[src/rtl/pll_lock_detect_if.sv]
// Bundle of the lock detector's functional signals (everything except clock/reset).
// With PLL_LOCK_LOL_EN defined the sticky loss-of-lock pair lol_flag/lol_clr
// is added; otherwise those signals do not exist.
interface pll_lock_detect_if #(
  parameter int CNT_W = 8
);
  logic             enable;
  logic             osc;
  logic [4:0]       div;
  logic             locked;
  logic [CNT_W-1:0] meas;
  logic             meas_valid;
`ifdef PLL_LOCK_LOL_EN
  logic             lol_flag;
  logic             lol_clr;

  modport master (output enable, osc, div, lol_clr,
                  input  locked, meas, meas_valid, lol_flag);
  modport slave  (input  enable, osc, div, lol_clr,
                  output locked, meas, meas_valid, lol_flag);
`else
  modport master (output enable, osc, div,
                  input  locked, meas, meas_valid);
  modport slave  (input  enable, osc, div,
                  output locked, meas, meas_valid);
`endif
endinterface

[src/rtl/pll_lock_detect.sv]
// PLL lock detector, clocked by the PLL output clock.
// Measures PLL cycles per reference (osc) period, compares against div with a
// +/-TOL window, and runs an IDLE/ACQUIRE/LOCKED FSM with hysteresis.
// Optional feature macro: PLL_LOCK_LOL_EN (sticky loss-of-lock flag).
module pll_lock_detect #(
  parameter int CNT_W      = 8,
  parameter int TOL        = 1,
  parameter int LOCK_CNT   = 16,
  parameter int UNLOCK_CNT = 2
) (
  input  logic               clock,
  input  logic               reset,
  pll_lock_detect_if.slave   bus
);

  localparam int EW = CNT_W + 1;
  localparam int GW = $clog2(LOCK_CNT + 1);
  localparam int BW = $clog2(UNLOCK_CNT + 1);
  localparam logic [CNT_W-1:0] CNT_MAX     = {CNT_W{1'b1}};
  localparam logic [GW-1:0]    LOCK_LAST   = GW'(LOCK_CNT - 1);
  localparam logic [BW-1:0]    UNLOCK_LAST = BW'(UNLOCK_CNT - 1);

  typedef enum logic [1:0] {IDLE = 2'd0, ACQUIRE = 2'd1, LOCKED = 2'd2} state_t;

  state_t           state_q, state_d;
  logic             osc_s1_q, osc_s2_q, osc_e_q;
  logic [CNT_W-1:0] per_cnt_q, per_cnt_d;
  logic [CNT_W-1:0] meas_q, meas_d;
  logic             meas_valid_q, meas_valid_d;
  logic             locked_q, locked_d;
  logic             armed_q, armed_d;
  logic [GW-1:0]    good_q, good_d;
  logic [BW-1:0]    bad_q, bad_d;

  logic             tick;
  logic             timeout;
  logic             match;
  logic [CNT_W-1:0] meas_new;

  function automatic logic [CNT_W-1:0] sat_inc(input logic [CNT_W-1:0] v);
    return (v == CNT_MAX) ? v : v + CNT_W'(1);
  endfunction

  // Widened unsigned compare so |meas - div| never wraps.
  function automatic logic in_tol(input logic [CNT_W-1:0] m, input logic [4:0] d);
    logic [EW-1:0] a, b, diff;
    a    = EW'(m);
    b    = EW'(d);
    diff = (a >= b) ? (a - b) : (b - a);
    return (d != 5'd0) && (diff <= EW'(TOL));
  endfunction

  assign tick     = osc_s2_q & ~osc_e_q;
  assign timeout  = (per_cnt_q == CNT_MAX) && !tick;
  assign meas_new = sat_inc(per_cnt_q);
  assign match    = in_tol(meas_new, bus.div);

  // osc synchroniser + edge register; free-running so edges are seen right after enable
  always_ff @(posedge clock) begin
    if (reset) begin
      osc_s1_q <= 1'b0;
      osc_s2_q <= 1'b0;
      osc_e_q  <= 1'b0;
    end else begin
      osc_s1_q <= bus.osc;
      osc_s2_q <= osc_s1_q;
      osc_e_q  <= osc_s2_q;
    end
  end

  // Next-state: period counter, measurement capture and lock FSM
  always_comb begin
    state_d      = state_q;
    per_cnt_d    = sat_inc(per_cnt_q);
    meas_d       = meas_q;
    meas_valid_d = 1'b0;
    locked_d     = locked_q;
    armed_d      = armed_q;
    good_d       = good_q;
    bad_d        = bad_q;
    if (!bus.enable) begin
      state_d   = IDLE;
      per_cnt_d = '0;
      locked_d  = 1'b0;
      armed_d   = 1'b0;
      good_d    = '0;
      bad_d     = '0;
    end else begin
      case (state_q)
        IDLE: begin
          state_d = ACQUIRE;
          armed_d = 1'b0;
          good_d  = '0;
          bad_d   = '0;
        end
        ACQUIRE, LOCKED: begin
          if (tick) begin
            per_cnt_d = '0;
            armed_d   = 1'b1;
            // first tick after (re)start only arms the measurement
            if (armed_q) begin
              meas_d       = meas_new;
              meas_valid_d = 1'b1;
              if (state_q == ACQUIRE) begin
                if (!match) begin
                  good_d = '0;
                end else if (good_q == LOCK_LAST) begin
                  good_d   = good_q + GW'(1);
                  bad_d    = '0;
                  state_d  = LOCKED;
                  locked_d = 1'b1;
                end else begin
                  good_d = good_q + GW'(1);
                end
              end else begin
                if (match) begin
                  bad_d = '0;
                end else if (bad_q == UNLOCK_LAST) begin
                  bad_d    = '0;
                  good_d   = '0;
                  state_d  = ACQUIRE;
                  locked_d = 1'b0;
                end else begin
                  bad_d = bad_q + BW'(1);
                end
              end
            end
          end else if (timeout) begin
            // osc missing: treat as a miss and restart measurement
            per_cnt_d = '0;
            armed_d   = 1'b0;
            good_d    = '0;
            bad_d     = '0;
            state_d   = ACQUIRE;
            locked_d  = 1'b0;
          end
        end
        default: state_d = IDLE;
      endcase
    end
  end

  // State and datapath registers
  always_ff @(posedge clock) begin
    if (reset) begin
      state_q      <= IDLE;
      per_cnt_q    <= '0;
      meas_q       <= '0;
      meas_valid_q <= 1'b0;
      locked_q     <= 1'b0;
      armed_q      <= 1'b0;
      good_q       <= '0;
      bad_q        <= '0;
    end else begin
      state_q      <= state_d;
      per_cnt_q    <= per_cnt_d;
      meas_q       <= meas_d;
      meas_valid_q <= meas_valid_d;
      locked_q     <= locked_d;
      armed_q      <= armed_d;
      good_q       <= good_d;
      bad_q        <= bad_d;
    end
  end

  assign bus.locked     = locked_q;
  assign bus.meas       = meas_q;
  assign bus.meas_valid = meas_valid_q;

`ifdef PLL_LOCK_LOL_EN
  logic lol_set;
  logic lol_q, lol_d;

  assign lol_set = (state_q == LOCKED) && (state_d == ACQUIRE);

  // Sticky loss-of-lock; a set on the same cycle as a clear takes priority
  always_comb begin
    lol_d = lol_q;
    if (lol_set)          lol_d = 1'b1;
    else if (bus.lol_clr) lol_d = 1'b0;
  end

  // Loss-of-lock register
  always_ff @(posedge clock) begin
    if (reset) lol_q <= 1'b0;
    else       lol_q <= lol_d;
  end

  assign bus.lol_flag = lol_q;
`endif

endmodule

[src/flat_wrapper.sv]
// flat-port wrapper written by rule: the top's interface ports become plain ports
module pll_lock_detect_flat 
#(
  parameter int CNT_W      = 8,
  parameter int TOL        = 1,
  parameter int LOCK_CNT   = 16,
  parameter int UNLOCK_CNT = 2
)
  (clock, reset, bus_enable, bus_osc, bus_div, bus_locked, bus_meas, bus_meas_valid);
  pll_lock_detect_if #(.CNT_W(CNT_W)) bus_i ();
  input  logic clock;
  input  logic reset;
  input wire logic [$bits(bus_i.enable)-1:0] bus_enable;
  input wire logic [$bits(bus_i.osc)-1:0] bus_osc;
  input wire logic [$bits(bus_i.div)-1:0] bus_div;
  output wire logic [$bits(bus_i.locked)-1:0] bus_locked;
  output wire logic [$bits(bus_i.meas)-1:0] bus_meas;
  output wire logic [$bits(bus_i.meas_valid)-1:0] bus_meas_valid;
  assign bus_i.enable = bus_enable;
  assign bus_i.osc = bus_osc;
  assign bus_i.div = bus_div;
  assign bus_locked = bus_i.locked;
  assign bus_meas = bus_i.meas;
  assign bus_meas_valid = bus_i.meas_valid;
  pll_lock_detect #(.CNT_W(CNT_W), .TOL(TOL), .LOCK_CNT(LOCK_CNT), .UNLOCK_CNT(UNLOCK_CNT)) u_core (.clock(clock), .reset(reset), .bus(bus_i));
endmodule
[config.mk]
export PLATFORM = asap7
export DESIGN_NAME = pll_lock_detect_flat
export DESIGN_NICKNAME = d
export VERILOG_FILES = /design/src/rtl/pll_lock_detect_if.sv /design/src/rtl/pll_lock_detect.sv /design/src/flat_wrapper.sv
export SDC_FILE = /design/constraint.sdc
export NUM_CORES = 1
export LEC_CHECK = 0
export ABC_AREA = 1
export BUFFER_PORTS_ARGS = -buffer_cell BUFx2_ASAP7_75t_R
export CORE_UTILIZATION = 40
export CORNER = TC
export DETAILED_ROUTE_END_ITERATION = 16
export MAX_ROUTING_LAYER = M5
export PLACE_DENSITY = 0.65
export SETUP_SLACK_MARGIN = 50.0
export SLEW_MARGIN = 15
export SYNTH_ARGS = -nofsm -noshare
export SYNTH_HDL_FRONTEND = slang
export SYNTH_SLANG_ARGS = --single-unit
[constraint.sdc]
# times in ps, capacitances in fF
create_clock -name clock -period 475 [get_ports clock]
set_clock_uncertainty 10 [all_clocks]
set_input_delay 118.75 -clock clock [delete_from_list [all_inputs] [get_ports clock]]
set_output_delay 118.75 -clock clock [all_outputs]
set_load 3 [all_outputs]
==> reports/qor.yml, run 1 <==
p_leak_nw: 41.19
final_common_cell: "NOR2x1"
syn_to_final_growth_pct: 20.77
clk_path_buf_depth: 2
seq_area_um2: 9.054
dieArea_um2: 134.3
cap_violations: 0
min_period_ps: 459.3
peakVddDrop_v: 0.001158
nets: 395
grt_pass1_vias: 2596
cp_data_arrival_time_ps: 487
overflow: 0
dr_total_vias: 2635
worst_slack_ps: 15.75
max_freq_mhz: 2177
multi_input_area_um2: 25.38
synth.distinct_cells: 26
cts.sinks: 31
grtUsageTotal_pct: 7.988
grt_first_pass_wirelength_mm: 1.112
worstMarginPinSlew_ps: 98.51
initial_utilization_pct: 40.73
slew_headroom_pct: 69.21
cp-start-kind: "register"
setup_violations: 0
cts_tree: "done"
die_w_um: 11.59
ys_seq_elements: 31
clk_pin_slew_ps: 34
synth_area_um2: 36.79
wl_per_cell_um: 1.407
fin_total_pwr_mw: 0.1774
cts_buffers: 5
routed_wirelength_um: 640
place_inst: 431
ctsRootBufferMaster: "BUFx2"
power_density_mw_per_mm2: 3993
final_layout_size_suffix_gt1_share_pct: 31.95
drtAntennaViolNets: 0
n_fill_cell: 508
ios: 19
hold_path.class: "reg -> reg"
pre_cts_ws_ps: -5.521
drc: 0
port_buffers: 18
cts-hold-fix-buffers: 0
fin_hold_ws_ps: 38.49
cp_max_fo: 9
h-tree-depth: 2
finalSetupTns_ps: 0
fin_cells: 455
dp_hpwl_um: 532.8
crit_type: "reg -> reg"
dr.pass1.iters: 4
outcome: "completed"
rsz0062_at_grt: "yes"
gp_congestion: 0.5634
die_h_um: 11.59
synth.avg_cell_area_um2: 0.1128
syn-instance-count: 326
avgViaCountPerCell: 5.791
drtIter0Drc: 33
synth_nets: 337
grt_max_degree: 11
mostFrequentLayoutCells: "NOR2x1 (59), INVx1 (55), BUFx3 (33)"
period_share_pct: 96.68
yosys_warnings: 1
slew_violations: 0
critPathRequiredTime_ps: 503
core_um2: 90.32
ys_seq_area_share_pct: 24.57
hold_viol: 0
end_kind: "register"
placementRows: 35
postPlaceCellArea_um2: 41.82
final_util_pct: 49.18
postLayoutCellArea_um2: 44.43
antennaDiodeCount: 0
clk-insertion-delay-late_ps: 53
-- Yosys cell counts --
master	count	area (µm²)
NAND3x1	9	1.443
BUFx2	2	0.1458
AND4x1	1	0.1021
INVx2	1	0.05832
AO221x1	2	0.2916
OA211x2	1	0.1166
INVx1	57	2.493
XOR2x2	9	1.443
FAx1	2	0.4082
AND3x1	4	0.3499
INVx3	2	0.1458
XNOR2x2	2	0.3208
NOR3x1	4	0.6415
OR2x2	1	0.08748
NOR2x1	61	5.336
OR3x1	1	0.08748
NAND2x1	32	2.799
OAI21x1	31	3.616
AOI21x1	28	3.266
AND5x1	1	0.1166
AND2x2	13	1.137
DFFHQNx1	31	9.040
NOR2x2	6	0.8748
OA21x2	15	1.531
NAND2x2	1	0.1458
AO21x1	9	0.7873
-- worst max-delay path, stage by stage (launching register included) --
cell and delay, ps:
DFFHQNx1 63, NOR2x1 21, NAND2x1 27, NOR2x2 20, BUFx4f 30, OAI21x1 22, FAx1 22, INVx1 20
NAND2x1 15, INVx1 18, OAI21x1 13, NOR2x1 23, OAI21x1 16, NOR2x1 14, AOI21x1 16, NOR2x2 24
AND3x2 45, NAND2x1 13, AOI21x1 13
-- registers in the layout, summed over array words and instances, names as in the netlist --
register	flops
u_core.bus.meas	8
u_core.per_cnt_q	8
u_core.good_q	5
u_core.bad_q	2
u_core.state_q	2
u_core.armed_q	1
u_core.bus.locked	1
u_core.bus.meas_valid	1
u_core.osc_e_q	1
u_core.osc_s1_q	1
u_core.osc_s2_q	1
-- cell families (layout without fill, tap and decap cells) --
family / Yosys count / count (layout) / share of synthesized area (%)
DFF: 31 / 31 / 24.57
and+or+nand+nor: 134 / 134 / 35.67
xor gates and xnor gates: 11 / 11 / 4.796
AOI/OAI and AO/OA: 86 / 86 / 26.12
buffers and inverters: 62 / 121 / 7.729
adders and majority gates: 2 / 2 / 1.110
-- final cells by class --
| cell class | count | area share [%] |
|---|---|---|
| sequential | 31 | 20.38 |
| multi-input combinational | 233 | 57.14 |
| inverter | 60 | 6.137 |
| clock buffer | 7 | 1.542 |
| timing repair buffer | 53 | 10.04 |
| clock inverter | 1 | 0.1641 |
| tap | 70 | 4.595 |
-- path summary, 6_finish.rpt --
| check | startpoint | endpoint | slack, ps | cells past startpoint |
|---|---|---|---|---|
| hold reg to reg | u_core.osc_s1_q | u_core.osc_s2_q | 38 | 1 |
| setup reg to reg | u_core.per_cnt_q[4] | u_core.good_q[1] | 16 | 18 |
| setup / recovery | u_core.per_cnt_q[4] | u_core.good_q[1] | 16 | 18 |
| hold / removal | u_core.osc_s1_q | u_core.osc_s2_q | 38 | 1 |
-- power breakdown --
group          total [mW]  switching [mW]  internal [mW]
Sequential         0.0788        0.000986         0.0778
Clock              0.0531          0.0290         0.0241
Combinational      0.0455          0.0273         0.0181
-- metal layers --
layer	track usage [%]	wire [µm]	share of wire, %	vias up
M6	-	0	0	0
M4	1.576	23	3.6	20
M3	13.24	337	53	59
M7	-	0	0	-
M1	-	-	-	1141
M5	1.170	11	1.7	0
M2	13.54	267	42	1415
-- timing repair --
item	4_1_cts	5_1_grt
endpoints found under the setup margin	10	10
pin swaps	13	8
resized for setup	10	0
setup buffers	11	5
Note: power is estimated with default switching activity, not from simulation.
==> run 2, diff against run 1 <==
--- a/config.mk
+++ b/config.mk
@@ -7,10 +7,10 @@
 export LEC_CHECK = 0
 export ABC_AREA = 1
 export BUFFER_PORTS_ARGS = -buffer_cell BUFx2_ASAP7_75t_R
+export CORE_ASPECT_RATIO = 1.5
 export CORE_UTILIZATION = 40
 export CORNER = TC
 export DETAILED_ROUTE_END_ITERATION = 16
-export MAX_ROUTING_LAYER = M5
 export PLACE_DENSITY = 0.65
 export SETUP_SLACK_MARGIN = 50.0
 export SLEW_MARGIN = 15
==> reports/qor.yml, run 2 (synthesis results as in run 1) <==
p_leak_nw: 41.33  # +0.34%
fin_cells: 470  # +3.3%
overflow: 0  # unchanged
clk_path_buf_depth: 2  # unchanged
cts_buffers: 5  # unchanged
combPwrFrac_pct: 24.4  # -1.2 points
power_switching_mw: 0.05648  # -1.4%
n_fill_cell: 515  # +1.4%
h-tree-depth: 2  # unchanged
cp-endpoint: "u_core.good_q[4]"
setup_violations: 0  # unchanged
gp_congestion: 0.5695  # +1.1%
dr_total_vias: 2650  # +0.57%
dp_hpwl_um: 593.1  # +11%
cp_data_arrival_time_ps: 492  # +5 ps
hold_path.class: "reg -> reg"
cts.sinks: 31  # unchanged
clk_pin_slew_ps: 21  # -13 ps
syn_to_final_growth_pct: 21.92
slew_headroom_pct: 68.74  # -0.47 points
antennaDiodeCount: 0  # unchanged
postPlaceCellArea_um2: 42.54  # +1.7%
avgViaCountPerCell: 5.638  # -2.6%
outcome: "completed"
power.internal_mw: 0.1282  # +6.8%
grtUsageTotal_pct: 6.801  # -1.2 points
grt_pass1_vias: 2619  # +0.89%
cts_tree: "done"
fin_hold_ws_ps: 41.31  # +2.825 ps
drc: 0  # unchanged
die_w_um: 9.830  # -15%
drtAntennaViolNets: 0  # unchanged
core_um2: 90.28  # about the same
die_h_um: 13.75  # +19%
cap_violations: 0  # unchanged
final_util_pct: 49.68  # +0.49 points
postLayoutCellArea_um2: 44.85  # +0.95%
cp_max_fo: 7  # -2
swShare_pct: 30.58  # -1.7 points
worstMarginPinSlew_ps: 100.0  # +1.502 ps
dieArea_um2: 135.1  # +0.60%
final_layout_size_suffix_gt1_share_pct: 30.73  # -1.2 points
mostFrequentLayoutCells: "NOR2x1 (60), INVx1 (55), OAI21x1 (31), BUFx3 (31)"
startpoint: "u_core.per_cnt_q[1]"
power_density_mw_per_mm2: 4118  # +3.1%
regToRegStartpoint: "u_core.per_cnt_q[1]"
ctsRootBufferMaster: "BUFx4"
critPathRequiredTime_ps: 506  # +3 ps
hold_viol: 0  # unchanged
final_common_cell: "NOR2x1"
clk-insertion-delay-late_ps: 55  # +2 ps
end_kind: "register"
ios: 19  # unchanged
dr.pass1.iters: 4  # unchanged
grt_first_pass_wirelength_mm: 1.190  # +7.0%
r2r_cells: 18  # unchanged
placementRows: 43  # +23%
nets: 394  # -0.25%
initial_utilization_pct: 40.75  # about the same
p_clk_share_pct: 32.7  # +2.7 points
regToRegEndpoint: "u_core.good_q[4]"
crit_type: "reg -> reg"
worst-r2r-setup-slack_ps: 14  # -2 ps
slew_violations: 0  # unchanged
cp-start-kind: "register"
peakVddDrop_v: 0.001597  # +38%
drtIter0Drc: 42  # +27%
grt_max_degree: 11  # unchanged
seqPwrFrac_pct: 42.8  # -1.6 points
rsz0062_at_grt: "yes"
min_period_ps: 461.4  # +2.149 ps
wl_per_cell_um: 1.479  # +5.1%
period_share_pct: 97.14  # +0.45 points
max_freq_mhz: 2167  # -0.47%
routed_wirelength_um: 695  # +8.6%
port_buffers: 18  # unchanged
place_inst: 450  # +4.4%
run 2: per-layer routing:
metal	track usage, %	wire length (µm)
M7	0	0
M6	0	0
M5	1.935	14
M4	1.497	34
M3	15.94	398
M2	13.14	247
run 2: repair_timing:
item | 4_1_cts | 5_1_grt
hold buffers | 0 | 0
endpoints found under the setup margin | 10 | 10
pin swaps | 13 | 4
resized for setup | 7 | 0
setup buffers | 7 | 5
run 2: power by group through the flow:
stage | combinational [mW] | clock [mW] | sequential (mW)
floorplan | 0.0345 | 0 | 0.0823
global placement | 0.0427 | 0 | 0.0822
detailed placement | 0.0428 | 0 | 0.0823
CTS | 0.0439 | 0.0616 | 0.0791
global route | 0.0473 | 0.0641 | 0.0791
finish | 0.0451 | 0.0605 | 0.0791
run 2: stage by stage:
stage / setup TNS (ps) / total power, mW / setup WS, ps
final: 0 / 0.1847 / 13.60
after global routing: -60.24 / 0.1905 / -10.76
after CTS: 0 / 0.1846 / 12.61
after detailed placement: 0 / 0.1251 / 3.637
after global placement: 0 / 0.1249 / 8.278
after floorplan: -217.1 / 0.1169 / -27.44
run 2: cell type report:
class                   instances  area [µm²]  share of cell area [%]
multi-input cells             233       25.19                   56.18
clock inverters                 1     0.07290                  0.1625
well taps                      86       2.508                   5.592
flip-flops and latches         31       9.054                   20.19
repair buffers                 52       4.461                   9.948
clock buffers                   7      0.8311                   1.853
inverters                      60       2.726                   6.079
run 2: worst min-delay path by stage:
stage / from / to / slack [ps] / cells after the start
after floorplan: u_core.osc_s1_q / u_core.osc_s2_q / 39 / 1
after global placement: u_core.osc_s1_q / u_core.osc_s2_q / 41 / 1
after detailed placement: u_core.osc_s1_q / u_core.osc_s2_q / 42 / 1
after CTS: u_core.osc_s1_q / u_core.osc_s2_q / 43 / 1
after global routing: u_core.osc_s1_q / u_core.osc_s2_q / 43 / 1
final: u_core.osc_s1_q / u_core.osc_s2_q / 41 / 1
run 2: critical path, cell delays in order, from the launching register on:
cell and delay, ps:
DFFHQNx1 66, NOR2x2 20, NAND2x2 23, NOR2x2 18, NOR2x2 17, NAND2x2 12, FAx1 39, NOR3x1 30
NAND2x1 27, INVx1 14, AOI21x1 19, NOR2x1 18, NOR2x1 14, AOI21x1 17, NOR2x2 27, AOI21x1 28
INVx2 20, OAI21x1 13, AOI21x1 12
==> run 3, diff against run 2 <==
--- a/config.mk
+++ b/config.mk
@@ -11,7 +11,7 @@
 export CORE_UTILIZATION = 40
 export CORNER = TC
 export DETAILED_ROUTE_END_ITERATION = 16
-export PLACE_DENSITY = 0.65
+export PLACE_DENSITY_LB_ADDON = 0.05
 export SETUP_SLACK_MARGIN = 50.0
 export SLEW_MARGIN = 15
 export SYNTH_ARGS = -nofsm -noshare
==> reports/qor.yml, run 3 (synthesis results as in run 1) <==
placementRows: 43  # unchanged
slew_violations: 0  # unchanged
port_buffers: 18  # unchanged
nets: 402  # +2.0%
cts.sinks: 31  # unchanged
cp_common_cell: "NOR2x2"
ios: 19  # unchanged
worstMarginPinSlew_ps: 100.0  # -0.01740 ps
grtUsageTotal_pct: 7.188  # +0.39 points
final_common_cell: "NOR2x1"
peakVddDrop_v: 0.001692  # +5.9%
regToRegStartpoint: "u_core.per_cnt_q[0]"
dieArea_um2: 135.1  # unchanged
mostFrequentLayoutCells: "NOR2x1 (58), INVx1 (55), BUFx3 (37)"
cp_top_family: "simple AND/OR/NAND/NOR gates"
final_util_pct: 51.05  # +1.4 points
drtIter0Drc: 16  # -62%
overflow: 0  # unchanged
hp-start: "u_core.osc_s1_q"
p_clk_share_pct: 32.5  # -0.2 points
critPathRequiredTime_ps: 507  # +2 ps
period_share_pct: 96.29  # -0.85 points
rsz0062_at_grt: "yes"
power.internal_mw: 0.1301  # +1.5%
drc: 0  # unchanged
worstHoldEndpoint: "u_core.osc_s2_q"
dr_total_vias: 2699  # +1.8%
min_period_ps: 457.4  # -4.014 ps
die_w_um: 9.830  # unchanged
worstPathCellList: "NOR2x2 -> NAND2x2 -> NOR2x2 -> NOR2x2 -> NAND2x2 -> FAx1 -> NOR3x1 -> NAND2x1 -> INVx1 -> AOI21x1 -> NOR2x1 -> NOR2x1 -> AOI21x1 -> NOR2x2 -> INVx2 -> AO21x1 -> AND2x2 -> NOR2x1"
regToRegEndpoint: "u_core.bad_q[0]"
routed_wirelength_um: 738  # +6.2%
r2r_cells: 18  # unchanged
grt_max_degree: 11  # unchanged
die_h_um: 13.75  # unchanged
gp_congestion: 0.5741  # +0.81%
dr.pass1.iters: 3  # -1
wl_m2_um: 248  # +0.40%
cts_buffers: 5  # unchanged
clk_path_buf_depth: 2  # unchanged
setup_violations: 0  # unchanged
cp-start-kind: "register"
swShare_pct: 30.84  # +0.26 points
worst-r2r-setup-slack_ps: 18  # +4 ps
pre_cts_ws_ps: -3.748  # -7.386 ps
ctsRootBufferMaster: "BUFx4"
seqPwrFrac_pct: 42.0  # -0.8 points
dp_hpwl_um: 637.1  # +7.4%
cap_violations: 0  # unchanged
power_density_mw_per_mm2: 4082  # -0.87%
initial_utilization_pct: 40.75  # unchanged
fin_total_pwr_mw: 0.1881  # +1.9%
drtAntennaViolNets: 0  # unchanged
clk-insertion-delay-late_ps: 55  # about the same
max_freq_mhz: 2186  # +0.88%
power_switching_mw: 0.05803  # +2.7%
clk_pin_slew_ps: 22  # about the same
dr_wl_m4_um: 25  # -26%
crit_type: "reg -> reg"
slew_headroom_pct: 68.75  # about the same
outcome: "completed"
wl_m3_um: 452  # +14%
cts_tree: "done"
combPwrFrac_pct: 25.5  # +1.1 points
antennaDiodeCount: 0  # unchanged
cp_max_fo: 7  # unchanged
h-tree-depth: 2  # unchanged
max_stage_delay_ps: 67  # about the same
cts-hold-fix-buffers: 0  # unchanged
core_um2: 90.28  # unchanged
end_kind: "register"
p_leak_nw: 43.05  # +4.1%
crit_slowest_cell: "DFFHQNx2"
wl_per_cell_um: 1.544  # +4.4%
avgViaCountPerCell: 5.646  # +0.14%
final_layout_size_suffix_gt1_share_pct: 33.67  # +2.9 points
hold_viol: 0  # unchanged
grt_first_pass_wirelength_mm: 1.247  # +4.8%
syn_to_final_growth_pct: 25.29
cp_data_arrival_time_ps: 490  # -2 ps
worst_slack_ps: 17.61  # +4.014 ps
grt_pass1_vias: 2712  # +3.6%
min_delay_path_depth: 1  # unchanged
hold_path.class: "reg -> reg"
cp.buffers_inverters: 2  # unchanged
==> run 3: cell count changes in the layout (fill, tap and decap cells not counted), sizes merged <==
cell  delta
BUF      +8
==> run 3: metal layers <==
| layer | part of all wire, % | track usage (%) | vias up |
|---|---|---|---|
| M1 | - | - | 1154 |
| M2 | 34 | 12.91 | 1460 |
| M3 | 61 | 18.17 | 70 |
| M4 | 3.4 | 1.467 | 15 |
| M5 | 1.6 | 1.482 | 0 |
| M6 | 0 | 0 | 0 |
| M7 | 0 | 0 | - |
==> run 3: how the worst max path moves through the flow <==
stage,startpoint,to,cells past startpoint
finish,u_core.per_cnt_q[0],u_core.bad_q[0],18
global route,u_core.per_cnt_q[5],u_core.good_q[4],18
CTS,u_core.per_cnt_q[0],u_core.good_q[4],18
detailed placement,u_core.per_cnt_q[6],u_core.good_q[0],16
global placement,u_core.per_cnt_q[6],u_core.good_q[0],16
floorplan,u_core.per_cnt_q[0],u_core.bad_q[0],18
==> run 3: metrics by stage <==
step	hold WS, ps	setup TNS (ps)	area (µm²)	std cells
floorplan	38.60	-217.1	36.95	326
global placement	39.93	0	42.60	450
detailed placement	40.68	-11.03	42.60	450
CTS	40.56	0	45.65	473
global route	42.00	-16.24	46.09	478
finish	40.01	0	46.09	478
==> run 3: final cells by class <==
type / count / area, µm²
multi-input cells: 233 / 25.62
clock inverters: 1 / 0.07290
fillers: 540 / 44.19
well taps: 86 / 2.508
flip-flops and latches: 31 / 9.054
repair buffers: 60 / 5.278
clock buffers: 7 / 0.8311
inverters: 60 / 2.726
==> run 3: power groups by stage <==
stage	Clock, mW	Sequential, mW	Combinational, mW
5_1_grt	0.0640	0.0791	0.0505
6_report	0.0611	0.0790	0.0480
4_1_cts	0.0623	0.0790	0.0469
2_1_floorplan	0	0.0823	0.0345
3_3_place_gp	0	0.0823	0.0434
3_5_place_dp	0	0.0823	0.0434
==> run 3: timing repair <==
action | CTS | global route
resized for setup | 11 | 0
endpoints found under the setup margin | 10 | 10
setup buffers | 15 | 5
hold endpoints to repair | 0 | 0
pin swaps | 19 | 4
